===== src/rtl/edge_filter_fsm_if.sv =====
// Event-detector bus: enable, filter length and raw inputs in; filtered level and pulses out.
// Master is the event source/consumer side; slave is the filter.
interface edge_filter_fsm_if #(
  parameter int NCH    = 4,
  parameter int FILT_W = 4
);
  logic              en;
  logic [FILT_W-1:0] filt_len;
  logic [NCH-1:0]    din;
  logic [NCH-1:0]    level;
  logic [NCH-1:0]    rise;
  logic [NCH-1:0]    fall;
  logic [NCH-1:0]    glitch;

  modport master (
    output en, filt_len, din,
    input  level, rise, fall, glitch
  );

  modport slave (
    input  en, filt_len, din,
    output level, rise, fall, glitch
  );
endinterface


===== src/rtl/edge_filter_fsm.sv =====
// Per-channel glitch filter: a level is accepted after filt_len+1 equal samples, then a registered
// one-cycle rise/fall pulse is emitted (glitch on abort); no backpressure, outputs are free-running.
module edge_filter_fsm #(
  parameter int NCH    = 4,
  parameter int FILT_W = 4
) (
  input  logic               clk,
  input  logic               rst_n,
  edge_filter_fsm_if.slave   bus
);

  typedef enum logic [1:0] {
    IDLE   = 2'd0,
    ARM_HI = 2'd1,
    RUN    = 2'd2,
    ARM_LO = 2'd3
  } state_e;

  state_e            state_q [NCH];
  state_e            state_d [NCH];
  logic [FILT_W-1:0] cnt_q   [NCH];
  logic [FILT_W-1:0] cnt_d   [NCH];

  logic [NCH-1:0] level_q, rise_q, fall_q, glitch_q;
  logic [NCH-1:0] level_d, rise_d, fall_d, glitch_d;

  logic f_zero;
  assign f_zero = (bus.filt_len == '0);

  always_comb begin
    for (int i = 0; i < NCH; i++) begin
      state_d[i] = state_q[i];
      cnt_d[i]   = cnt_q[i];
      if (!bus.en) begin
        state_d[i] = IDLE;
        cnt_d[i]   = '0;
      end else begin
        // cnt >= F (not ==) so a lowered filt_len completes a pending transition at once
        case (state_q[i])
          IDLE: begin
            if (bus.din[i]) begin
              if (f_zero) begin
                state_d[i] = RUN;
              end else begin
                state_d[i] = ARM_HI;
                cnt_d[i]   = {{(FILT_W-1){1'b0}}, 1'b1};
              end
            end
          end
          ARM_HI: begin
            if (!bus.din[i])                  state_d[i] = IDLE;
            else if (cnt_q[i] >= bus.filt_len) state_d[i] = RUN;
            else                              cnt_d[i]   = cnt_q[i] + 1'b1;
          end
          RUN: begin
            if (!bus.din[i]) begin
              if (f_zero) begin
                state_d[i] = IDLE;
              end else begin
                state_d[i] = ARM_LO;
                cnt_d[i]   = {{(FILT_W-1){1'b0}}, 1'b1};
              end
            end
          end
          ARM_LO: begin
            if (bus.din[i])                   state_d[i] = RUN;
            else if (cnt_q[i] >= bus.filt_len) state_d[i] = IDLE;
            else                              cnt_d[i]   = cnt_q[i] + 1'b1;
          end
          default: state_d[i] = IDLE;
        endcase
      end
    end
  end

  // Pulses are gated by en so a forced return to IDLE never reports a fall
  always_comb begin
    level_d  = '0;
    rise_d   = '0;
    fall_d   = '0;
    glitch_d = '0;
    for (int i = 0; i < NCH; i++) begin
      level_d[i]  = (state_d[i] == RUN) || (state_d[i] == ARM_LO);
      rise_d[i]   = bus.en && (state_d[i] == RUN) &&
                    (state_q[i] == IDLE || state_q[i] == ARM_HI);
      fall_d[i]   = bus.en && (state_d[i] == IDLE) &&
                    (state_q[i] == RUN || state_q[i] == ARM_LO);
      glitch_d[i] = bus.en &&
                    (((state_q[i] == ARM_HI) && (state_d[i] == IDLE)) ||
                     ((state_q[i] == ARM_LO) && (state_d[i] == RUN)));
    end
  end

  always_ff @(posedge clk or negedge rst_n) begin
    if (!rst_n) begin
      for (int i = 0; i < NCH; i++) begin
        state_q[i] <= IDLE;
        cnt_q[i]   <= '0;
      end
      level_q  <= '0;
      rise_q   <= '0;
      fall_q   <= '0;
      glitch_q <= '0;
    end else begin
      for (int i = 0; i < NCH; i++) begin
        state_q[i] <= state_d[i];
        cnt_q[i]   <= cnt_d[i];
      end
      level_q  <= level_d;
      rise_q   <= rise_d;
      fall_q   <= fall_d;
      glitch_q <= glitch_d;
    end
  end

  assign bus.level  = level_q;
  assign bus.rise   = rise_q;
  assign bus.fall   = fall_q;
  assign bus.glitch = glitch_q;

`ifndef SYNTHESIS
  logic [47:0] state_name_unused [NCH];
  always_comb begin
    for (int i = 0; i < NCH; i++) begin
      case (state_q[i])
        IDLE:    state_name_unused[i] = "IDLE  ";
        ARM_HI:  state_name_unused[i] = "ARM_HI";
        RUN:     state_name_unused[i] = "RUN   ";
        ARM_LO:  state_name_unused[i] = "ARM_LO";
        default: state_name_unused[i] = "??????";
      endcase
    end
  end
`endif

endmodule


===== src/flat_wrapper.sv =====
// flat-port wrapper written by rule: the top's interface ports become plain ports
module edge_filter_fsm_flat 
#(
  parameter int NCH    = 4,
  parameter int FILT_W = 4
)
  (clk, rst_n, bus_en, bus_filt_len, bus_din, bus_level, bus_rise, bus_fall, bus_glitch);
  edge_filter_fsm_if #(.NCH(NCH), .FILT_W(FILT_W)) bus_i ();
  input  logic clk;
  input  logic rst_n;
  input wire logic [$bits(bus_i.en)-1:0] bus_en;
  input wire logic [$bits(bus_i.filt_len)-1:0] bus_filt_len;
  input wire logic [$bits(bus_i.din)-1:0] bus_din;
  output wire logic [$bits(bus_i.level)-1:0] bus_level;
  output wire logic [$bits(bus_i.rise)-1:0] bus_rise;
  output wire logic [$bits(bus_i.fall)-1:0] bus_fall;
  output wire logic [$bits(bus_i.glitch)-1:0] bus_glitch;
  assign bus_i.en = bus_en;
  assign bus_i.filt_len = bus_filt_len;
  assign bus_i.din = bus_din;
  assign bus_level = bus_i.level;
  assign bus_rise = bus_i.rise;
  assign bus_fall = bus_i.fall;
  assign bus_glitch = bus_i.glitch;
  edge_filter_fsm #(.NCH(NCH), .FILT_W(FILT_W)) u_core (.clk(clk), .rst_n(rst_n), .bus(bus_i));
endmodule

===== config.mk =====
export PLATFORM = asap7
export DESIGN_NAME = edge_filter_fsm_flat
export DESIGN_NICKNAME = d
export VERILOG_FILES = /design/src/rtl/edge_filter_fsm_if.sv /design/src/rtl/edge_filter_fsm.sv /design/src/flat_wrapper.sv
export SDC_FILE = /design/constraint.sdc
export NUM_CORES = 1
export LEC_CHECK = 0
export ABC_AREA = 1
export BUFFER_PORTS_ARGS = -buffer_cell BUFx2_ASAP7_75t_R
export CORE_MARGIN = 3
export CORE_UTILIZATION = 65
export CORNER = TC
export CTS_CLUSTER_DIAMETER = 20
export CTS_CLUSTER_SIZE = 24
export DETAILED_ROUTE_END_ITERATION = 7
export GPL_TIMING_DRIVEN = 0
export HOLD_SLACK_MARGIN = 15.0
export PLACE_DENSITY = 0.87
export SLEW_MARGIN = 40
export SYNTH_ARGS = -nofsm -noshare
export SYNTH_HDL_FRONTEND = slang
export SYNTH_SLANG_ARGS = --single-unit
export TNS_END_PERCENT = 20

===== constraint.sdc =====
# times in ps, capacitances in fF
create_clock -name clk -period 420 [get_ports clk]
set_clock_uncertainty 10 [all_clocks]
set_input_delay 21 -clock clk [delete_from_list [all_inputs] [get_ports clk]]
set_output_delay 21 -clock clk [all_outputs]
set_load 5 [all_outputs]

==> results_dict.tcl, run 1 <==
set metrics [dict create \
    status "complete, no violations" \
    die_area_um2 196 \
    drv_cap 0 \
    wl_per_cell_um 1.66 \
    post-route-min-period_ps 310 \
    hp-class "in2reg" \
    fin_ws_ps 110 \
    dpl.hpwl_um 606 \
    holdCritStartpoint "bus_din[3]" \
    hold_viol 0 \
    syn_inst 336 \
    finalSetupViolations 0 \
    regArea_um2 13.6 \
    cp.required_ps 450 \
    clock_path_buffers 2 \
    nFillCells 298 \
    post-place-ws_ps 110 \
    via_count 2904 \
    crit_arrival_ps 341 \
    grt_max_degree 37 \
    critPathMaxFanout 9 \
    vdd_drop_max_mv 1.41 \
    drc 0 \
    rsz0062_at_grt "no" \
    diodes 0 \
    wl_m2_um 285 \
    wl_m4_um 66 \
    holdPathEnd "u_core.bus.glitch[3]$_DFF_PN0_" \
    ys_warn_count 1 \
    r2r-start "u_core.cnt_q[7]$_DFFE_PN0P_" \
    power_frac_comb_pct 33.1 \
    ant_nets 0 \
    slew_violations 0 \
    nets 425 \
    p_clk_share_pct 30.6 \
    start_util_pct 69.3 \
    min_path_cells 5 \
    start_kind "flip-flop" \
    grt.total_usage_pct 4.94 \
    initialDrtViolationCount 57 \
    insertion_delay_ps 51 \
    busiest_layer "M3" \
    viasPerCell 6.18 \
    m4_usage_pct 1.27 \
    port_buffers 23 \
    wl_m3_um 407 \
    ff2ff_setup_slack_ps 110 \
    seqPwrFrac_pct 36.3 \
    final_core_util_pct 80.1 \
    p_leak_nw 34.8 \
    std_cell_rows 28 \
    slew_headroom_pct 50.5 \
    core_area_um2 60.0 \
    die_h_um 14.0 \
    p_sw_share_pct 39.6 \
    p_int_w 0.000119 \
    routed_wl_um 780 \
    clk_pin_slew_ps 33 \
    synth.distinct_cells 29 \
    yosysSeqAreaShare_pct 32.8 \
    grt_pass1_vias 2712 \
    cts-buffers-inserted 5 \
    gr-usage-m2_pct 10.6 \
    layout-drive-gt1-share_pct 24.9 \
    globalRoutem3Util_pct 10.7 \
    gp_congestion 0.550 \
    endpoint_kind "flip-flop" \
    fin_tns_setup_ps 0 \
    cts_tree "built" \
    fin_crit_sh_pct 73.9 \
    worst_pin_slew_ps 158 \
    grt_pass1_wl_um 1280 \
    fp.dieW_um 14.0 \
    multiInputGateArea_um2 23.6 \
    clock.fmax_ghz 3.22 \
    ys_seq_elements 36 \
    synth.cell_area_um2 41.6 \
    whs_ps 16.0 \
    syn_avg_cell_area_um2 0.124 \
    cts.htree.levels 2 \
    r2r_cells 9 \
    crit_type "reg2reg" \
    cts.sinks 36 \
    p_switching_w 0.0000779 \
    root_buffer "BUFx2" \
    overflow 0 \
    powerDensity_nw_per_um2 4090 \
    r2r-end "u_core.cnt_q[7]$_DFFE_PN0P_" \
    synthToLayoutAreaGrowth_pct 15.6 \
    ioPinCount 27 \
    first_pass_iters 4 \
]
how the worst max path moves through the flow:
stage | slack [ps] | end | startpoint
finish | 110 | u_core.cnt_q[7]$_DFFE_PN0P_ | u_core.cnt_q[7]$_DFFE_PN0P_
global route | 98 | u_core.cnt_q[7]$_DFFE_PN0P_ | u_core.cnt_q[7]$_DFFE_PN0P_
CTS | 109 | u_core.cnt_q[7]$_DFFE_PN0P_ | u_core.cnt_q[7]$_DFFE_PN0P_
detailed placement | 110 | u_core.cnt_q[7]$_DFFE_PN0P_ | u_core.cnt_q[7]$_DFFE_PN0P_
global placement | 118 | u_core.cnt_q[7]$_DFFE_PN0P_ | u_core.cnt_q[7]$_DFFE_PN0P_
floorplan | 133 | u_core.cnt_q[7]$_DFFE_PN0P_ | u_core.cnt_q[7]$_DFFE_PN0P_
area by class of cell:
type	instances	share of cell area [%]
plain buffers	15	3.25
tie cells	36	3.28
flip-flops and latches	36	28.4
well taps	56	3.40
repair buffers	36	5.46
multi-input cells	223	49.1
inverters	61	5.61
clock buffers	7	1.49
cell usage in the layout, fill, tap and decap left out, types with 15 or more instances in the layout:
cell type     n
INVx1        59
AOI21x1      29
NOR2x1       30
NAND2x1      43
BUFx2        50
DFFASRHQNx1  36
AND2x2       15
TIEHIx1      36
AO21x1       21
OAI21x1      26
logic make-up after synthesis:
logic type | Yosys count | synth area share, %
AND/OR/NAND/NOR | 123 | 28.1
AO/OA/AOI/OAI | 82 | 21.7
buffers and inverters | 76 | 10.2
flip-flops | 36 | 32.8
XOR/XNOR | 18 | 7.02
other | 1 | 0.105
per-stage QoR:
stage	area [um^2]	power [W]	instances
4_1_cts	48.1	0.000197	470
3_3_place_gp	46.4	0.000135	450
5_1_grt	48.1	0.000203	470
2_1_floorplan	43.1	0.000125	371
3_5_place_dp	46.4	0.000136	450
6_report	48.1	0.000197	470
state kept, by name, summed over array words and instances (netlist names):
name / flops
u_core.cnt_q: 16
u_core.state_q: 7
u_core.bus.fall: 4
u_core.bus.glitch: 4
u_core.bus.rise: 4
u_core.bus.level: 1
synth_stat cells (all sizes together):
cell type	number	area, um^2
AO21	21	1.84
OAI22	2	0.292
NAND3	7	1.12
INV	61	2.70
AND2	17	1.60
NAND2	43	3.76
NOR2	34	3.21
XOR2	10	1.63
OR3	8	0.700
AND4	3	0.306
XNOR2	8	1.28
OR4	1	0.102
BUF	15	1.56
AND3	7	0.612
TIEHI	1	0.0437
OAI21	26	3.03
OR2	3	0.262
AOI211	1	0.175
DFFASRHQN	36	13.6
AOI21	29	3.38
OA21	3	0.306
timing repair:
action	CTS	global route
setup buffers	0	0
gates resized for setup	0	0
endpoints found under the hold margin	52	0
hold buffers	13	0
worst max-delay path, cell delays in order, from the launching register on:
cell and delay (ps):
DFFASRHQNx1 90, AND2x2 38, INVx1 12, OAI21x1 13, OAI21x1 13, NAND2x1 18
AOI21x1 47, INVx2 19, AND2x2 27, NOR2x2 10
power by group through the flow:
stage	logic, W	registers, W	clock network (W)
floorplan	0.0000525	0.0000727	0
finish	0.0000651	0.0000713	0.0000601
global placement	0.0000616	0.0000733	0
CTS	0.0000649	0.0000713	0.0000607
detailed placement	0.0000628	0.0000734	0
global route	0.0000683	0.0000716	0.0000630
layer usage:
metal	share of wire (%)	vias to the layer above
M5	2.6	0
M4	8.5	22
M6	0	0
M2	37	1564
M1	-	1162
M7	0	-
M3	52	156
Note: power is estimated with default switching activity, not from simulation.
==> run 2: changes to the inputs <==
CORE_UTILIZATION = 60   (was 65)
PLACE_DENSITY = 0.82   (was 0.87)
clock period = 300 ps   (was 420 ps; I/O delays follow)
==> run 2 against run 1 <==
Against the previous run:
- register-to-register slack worse by 110 ps
- critical path type unchanged
- clock-buffer cell count up 1
- flip-flop and latch count unchanged
- largest power group unchanged
- global-route usage down 0.42 points
- maximum frequency up 4.9%
==> results_dict.tcl, run 2 (same netlist as run 1, synthesis figures left out) <==
set metrics [dict create \
    holdPathEnd "u_core.bus.glitch[2]$_DFF_PN0_" \
    cts.sinks 36 \
    port_buffers 23 \
    layoutNonFillerInstCount 491 \
    cts-buffers-inserted 5 \
    grt_pass1_vias 2675 \
    via_count 2912 \
    clock_path_buffers 2 \
    crit_type "reg2reg" \
    die_h_um 14.3 \
    first_pass_iters 4 \
    top_regs "u_core.cnt_q (16), u_core.state_q (7)" \
    core_area_um2 64.7 \
    dpl.hpwl_um 573 \
    vdd_drop_max_mv 1.69 \
    hold_viol 0 \
    mostFrequentLayoutCells "INVx1 (58), BUFx2 (55), NAND2x1 (43), DFFASRHQNx1 (36), TIEHIx1 (36)" \
    hp-class "in2reg" \
    fin_crit_sh_pct 98.6 \
    critPathLaunch "u_core.cnt_q[5]$_DFFE_PN0P_" \
    diodes 0 \
    clock.fmax_ghz 3.38 \
    p_leak_nw 37.7 \
    wl_per_cell_um 1.58 \
    ant_nets 0 \
    grt_max_degree 37 \
    grt.total_usage_pct 4.51 \
    crit_arrival_ps 326 \
    r2r-start "u_core.cnt_q[5]$_DFFE_PN0P_" \
    slew_violations 0 \
    overflow 0 \
    design_area_um2 49.7 \
    start_kind "flip-flop" \
    powerDensity_nw_per_um2 5540 \
    critPathMaxFanout 9 \
    holdCritStartpoint "bus_din[2]" \
    cts_tree "built" \
    start_util_pct 64.3 \
    drv_cap 0 \
    status "complete, no violations" \
    cp.required_ps 331 \
    synthToLayoutAreaGrowth_pct 19.6 \
    crit_slowest_cell "DFFASRHQNx1" \
    r2r_cells 8 \
    routed_wl_um 776 \
    min_path_cells 5 \
    final_common_cell "INVx1" \
    fin_tns_setup_ps 0 \
    viasPerCell 5.93 \
    slowest_delay_ps 85 \
    slew_headroom_pct 51.1 \
    post-route-min-period_ps 296 \
    regMostFlops "u_core.cnt_q" \
    fp.dieW_um 14.3 \
    die_area_um2 205 \
    drc 0 \
    largest_register_ffs 16 \
    postPlaceCellArea_um2 46.5 \
    insertion_delay_ps 52 \
    initialDrtViolationCount 46 \
    finalSetupViolations 0 \
    ioPinCount 27 \
    cp_cell_sequence "NAND2x1 > AOI21x1 > OAI21x1 > NAND2x1 > AOI21x1 > INVx2 > AND2x2 > NOR2x2" \
    clk_pin_slew_ps 32 \
    rsz0062_at_grt "yes" \
    cts.htree.levels 2 \
    ff2ff_setup_slack_ps 4 \
    endpoint_kind "flip-flop" \
    layout-drive-gt1-share_pct 28.4 \
    worst_pin_slew_ps 157 \
    placed_cells 452 \
    r2r-end "u_core.cnt_q[7]$_DFFE_PN0P_" \
    root_buffer "BUFx2" \
    grt_pass1_wl_um 1240 \
    std_cell_rows 29 \
    nets 443 \
    gp_congestion 0.554 \
]
## run 2: how the worst max path moves through the flow
stage / slack [ps] / end / depth (start not counted)
after floorplan: 13 / u_core.cnt_q[7]$_DFFE_PN0P_ / 9
after global placement: -4 / u_core.cnt_q[7]$_DFFE_PN0P_ / 9
after detailed placement: -7 / u_core.cnt_q[7]$_DFFE_PN0P_ / 9
after CTS: -7 / u_core.cnt_q[11]$_DFFE_PN0P_ / 9
after global routing: -8 / u_core.cnt_q[7]$_DFFE_PN0P_ / 8
final: 4 / u_core.cnt_q[7]$_DFFE_PN0P_ / 8
## run 2: timing repair
action                                 4_1_cts  5_1_grt
pin swaps                                    0        6
endpoints found under the hold margin       56        1
setup endpoints to repair                    6       11
gates resized for setup                      1        1
gates cloned                                 0        1
hold buffers                                15        1
setup buffers                                1       13
## run 2: metrics by stage
stage	utilization (%)	total power [W]	worst slack, ps	hold WS [ps]
floorplan	-	0.000175	12.7	-16.2
global placement	71.8	0.000189	-3.54	38.5
detailed placement	71.8	0.000190	-6.90	39.3
CTS	74.7	0.000272	-7.23	16.6
global route	76.8	0.000287	-7.58	15.4
finish	76.8	0.000275	4.27	17.1
## run 2: critical path, delay by kind of cell, from the launching register on
| family | cells | cell delay (ps) |
|---|---|---|
| compound gates | 3 | 84 |
| simple gates | 4 | 84 |
| buf+inv | 1 | 19 |
| flops | 1 | 85 |
## run 2: area by class of cell
cell class,count,area (um^2)
repair buffers,54,4.21
clock buffers,8,0.685
flip-flops and latches,36,13.6
well taps,58,1.69
plain buffers,15,1.56
multi-input cells,223,23.6
fillers,352,15.0
tie cells,36,1.57
inverters,61,2.71
## run 2: where the power goes
part	total (W)	switching, W	internal [W]
Sequential	0.0000996	0.00000757	0.0000921
Combinational	0.0000950	0.0000571	0.0000379
Clock	0.0000808	0.0000463	0.0000345
## run 2: layer usage
metal  wire (um)  track usage (%)  share of wire, %
M2           290             10.0                37
M3           397             9.32                51
M4            69             1.29               8.9
M5            19             1.08               2.4
M6             0                0                 0
M7             0                0                 0
==> run 3: changes to the inputs <==
ABC_AREA = default   (was 1)
CORE_UTILIZATION = 59   (was 60)
PLACE_DENSITY = 0.81   (was 0.82)
==> run 3 against run 2 <==
Against the previous run:
- worst hold slack better by 3.1 ps
- global-route usage down 0.15 points
- maximum frequency is 1.9% higher
- synthesized cell count down 28%
- power decreased by 1.1%
- combinational power decreased by 15%
- largest cell class unchanged
- critical path type unchanged
- via count down 12%
==> results_dict.tcl, run 3 <==
set metrics [dict create \
    hp-class "in2reg" \
    slew_headroom_pct 53.0 \
    layout-drive-gt1-share_pct 34.9 \
    netlist_top_cells_area "DFFASRHQNx1 (41%), INVx1 (5.7%), NOR2x1 (4.2%), AND4x1 (3.7%), AND3x1 (3.2%)" \
    critPathTopFamily "compound AO/OA/AOI/OAI gates" \
    crit_cells 5 \
    cts.htree.levels 2 \
    ys_seq_elements 36 \
    overflow 0 \
    status "complete, no violations" \
    grt_pass1_wl_um 1050 \
    placed_cells 350 \
    drv_cap 0 \
    insertion_delay_ps 53 \
    root_buffer "BUFx2" \
    cts.sinks 36 \
    holdBufCountCts 21 \
    start_util_pct 63.4 \
    ant_nets 0 \
    core_area_um2 52.3 \
    fp.dieW_um 13.5 \
    crit_slowest_cell "DFFASRHQNx1" \
    endpoint_kind "flip-flop" \
    largest_register_ffs 16 \
    initialDrtViolationCount 142 \
    rsz0062_at_grt "no" \
    yosysSeqAreaShare_pct 41.1 \
    syn_inst 241 \
    routed_wl_um 660 \
    vdd_drop_max_mv 2.00 \
    clk_pin_slew_ps 34 \
    die_h_um 13.5 \
    postPlaceCellArea_um2 37.8 \
    via_count 2558 \
    synthToLayoutAreaGrowth_pct 21.0 \
    power_w 0.000272 \
    final_common_cell "BUFx2" \
    design_area_um2 40.2 \
    wl_per_cell_um 1.74 \
    cp.required_ps 329 \
    synth.distinct_cells 36 \
    fin_ws_ps 9.73 \
    postCtsSetupBuffers 0 \
    clock.fmax_ghz 3.45 \
    layoutNonFillerInstCount 379 \
    grt_pass1_vias 2245 \
    first_pass_iters 4 \
    path_buf_inv 0 \
    worst_path_most_repeated_cell "AO221x1" \
    syn_avg_cell_area_um2 0.138 \
    p_leak_nw 28.1 \
    dpl.hpwl_um 480 \
    powerDensity_nw_per_um2 6780 \
    r2r_cells 5 \
    post-place-ws_ps 14.1 \
    ioPinCount 27 \
    async_flop_share_pct 100 \
    finalSetupViolations 0 \
    yosysMostFrequentCell "INVx1" \
    start_kind "flip-flop" \
    slowest_delay_ps 85 \
    ys_warn_count 1 \
    crit_type "reg2reg" \
    nets 337 \
    grt.total_usage_pct 4.36 \
    synth_common_cells "INVx1 (43), DFFASRHQNx1 (36), NOR2x1 (16)" \
    regMostFlops "u_core.cnt_q" \
    cts_tree "built" \
    hold_viol 0 \
    gp_congestion 0.570 \
    die_area_um2 182 \
    synth.cell_area_um2 33.2 \
    min_path_cells 5 \
    critPathMaxFanout 6 \
    cp_cell_sequence "OA211x2 > AO221x1 > AO221x1 > NAND2x1 > AND4x1" \
    synth_area_leader_cell "DFFASRHQNx1" \
    clock_path_buffers 2 \
    crit_arrival_ps 319 \
    drc 0 \
    cts-resized-gates 0 \
    slew_violations 0 \
    diodes 0 \
    synth_top_area_share_pct 41.1 \
    cts-buffers-inserted 5 \
    grt_max_degree 37 \
    top_regs "u_core.cnt_q (16), u_core.state_q (7)" \
    fin_crit_sh_pct 96.8 \
    synth_ff_type "DFFASRHQNx1" \
    viasPerCell 6.75 \
    post-route-min-period_ps 290 \
    std_cell_rows 26 \
    mostFrequentLayoutCells "BUFx2 (56), INVx1 (43), DFFASRHQNx1 (36), TIEHIx1 (36), NOR2x1 (16)" \
    worst_pin_slew_ps 150 \
    fin_tns_setup_ps 0 \
    port_buffers 22 \
]
run 3: logic make-up after synthesis:
group,share of synthesized area [%]
AND/OR/NAND/NOR,24.1
XOR/XNOR,3.95
other,0.132
buffers and inverters,9.62
adder cells (fa/ha/maj),0.395
AO/OA/AOI/OAI,20.7
flip-flops,41.1
run 3: final timing paths:
kind	start	end	slack (ps)
max	u_core.cnt_q[8]$_DFFE_PN0P_	u_core.bus.fall[1]$_DFF_PN0_	10
min	bus_filt_len[2]	u_core.state_q[3]$_DFF_PN0_	20
max reg2reg	u_core.cnt_q[8]$_DFFE_PN0P_	u_core.bus.fall[1]$_DFF_PN0_	10
min reg2reg	u_core.cnt_q[11]$_DFFE_PN0P_	u_core.cnt_q[11]$_DFFE_PN0P_	59
max in group asynchronous	rst_n	u_core.cnt_q[8]$_DFFE_PN0P_	225
min in group asynchronous	rst_n	u_core.bus.level[3]$_DFF_PN0_	22
run 3: where the power goes:
part / internal [W] / total (W) / switching [W]
clock network: 0.0000406 / 0.0000885 / 0.0000480
registers: 0.0000935 / 0.000103 / 0.00000935
logic: 0.0000358 / 0.0000810 / 0.0000452
total: 0.000170 / 0.000272 / 0.000102
run 3: layer usage:
layer / routed length, um / up-vias / part of all wire, % / global-route usage [%]
M7: 0 / - / 0 / 0
M6: 0 / 0 / 0 / 0
M5: 27 / 0 / 4.1 / 1.29
M4: 68 / 27 / 10 / 1.53
M3: 324 / 191 / 49 / 8.85
M2: 239 / 1368 / 36 / 9.42
M1: - / 972 / - / -
run 3: worst min-delay path: cells and delay by family:
family,cells,cell delay [ps]
AOI/OAI and AO/OA,3,48
buffers and inverters,1,17
and+or+nand+nor,1,22
run 3: stage by stage:
stage                     hold WS (ps)  utilization [%]
after floorplan                  -16.2                -
after CTS                         17.5             76.8
final                             20.2             76.8
after global placement            31.2             72.3
after detailed placement          31.5             72.3
after global routing              18.1             76.8
run 3: layout make-up:
cell class | instances | area, um^2
Tie cell | 36 | 1.57
Tap cell | 52 | 1.52
Multi-Input combinational cell | 148 | 16.3
Timing Repair Buffer | 43 | 3.13
Sequential cell | 36 | 13.6
Clock buffer | 7 | 0.714
Inverter | 43 | 1.88
Clock inverter | 1 | 0.0729
Buffer | 13 | 1.31
Fill cell | 275 | 12.2
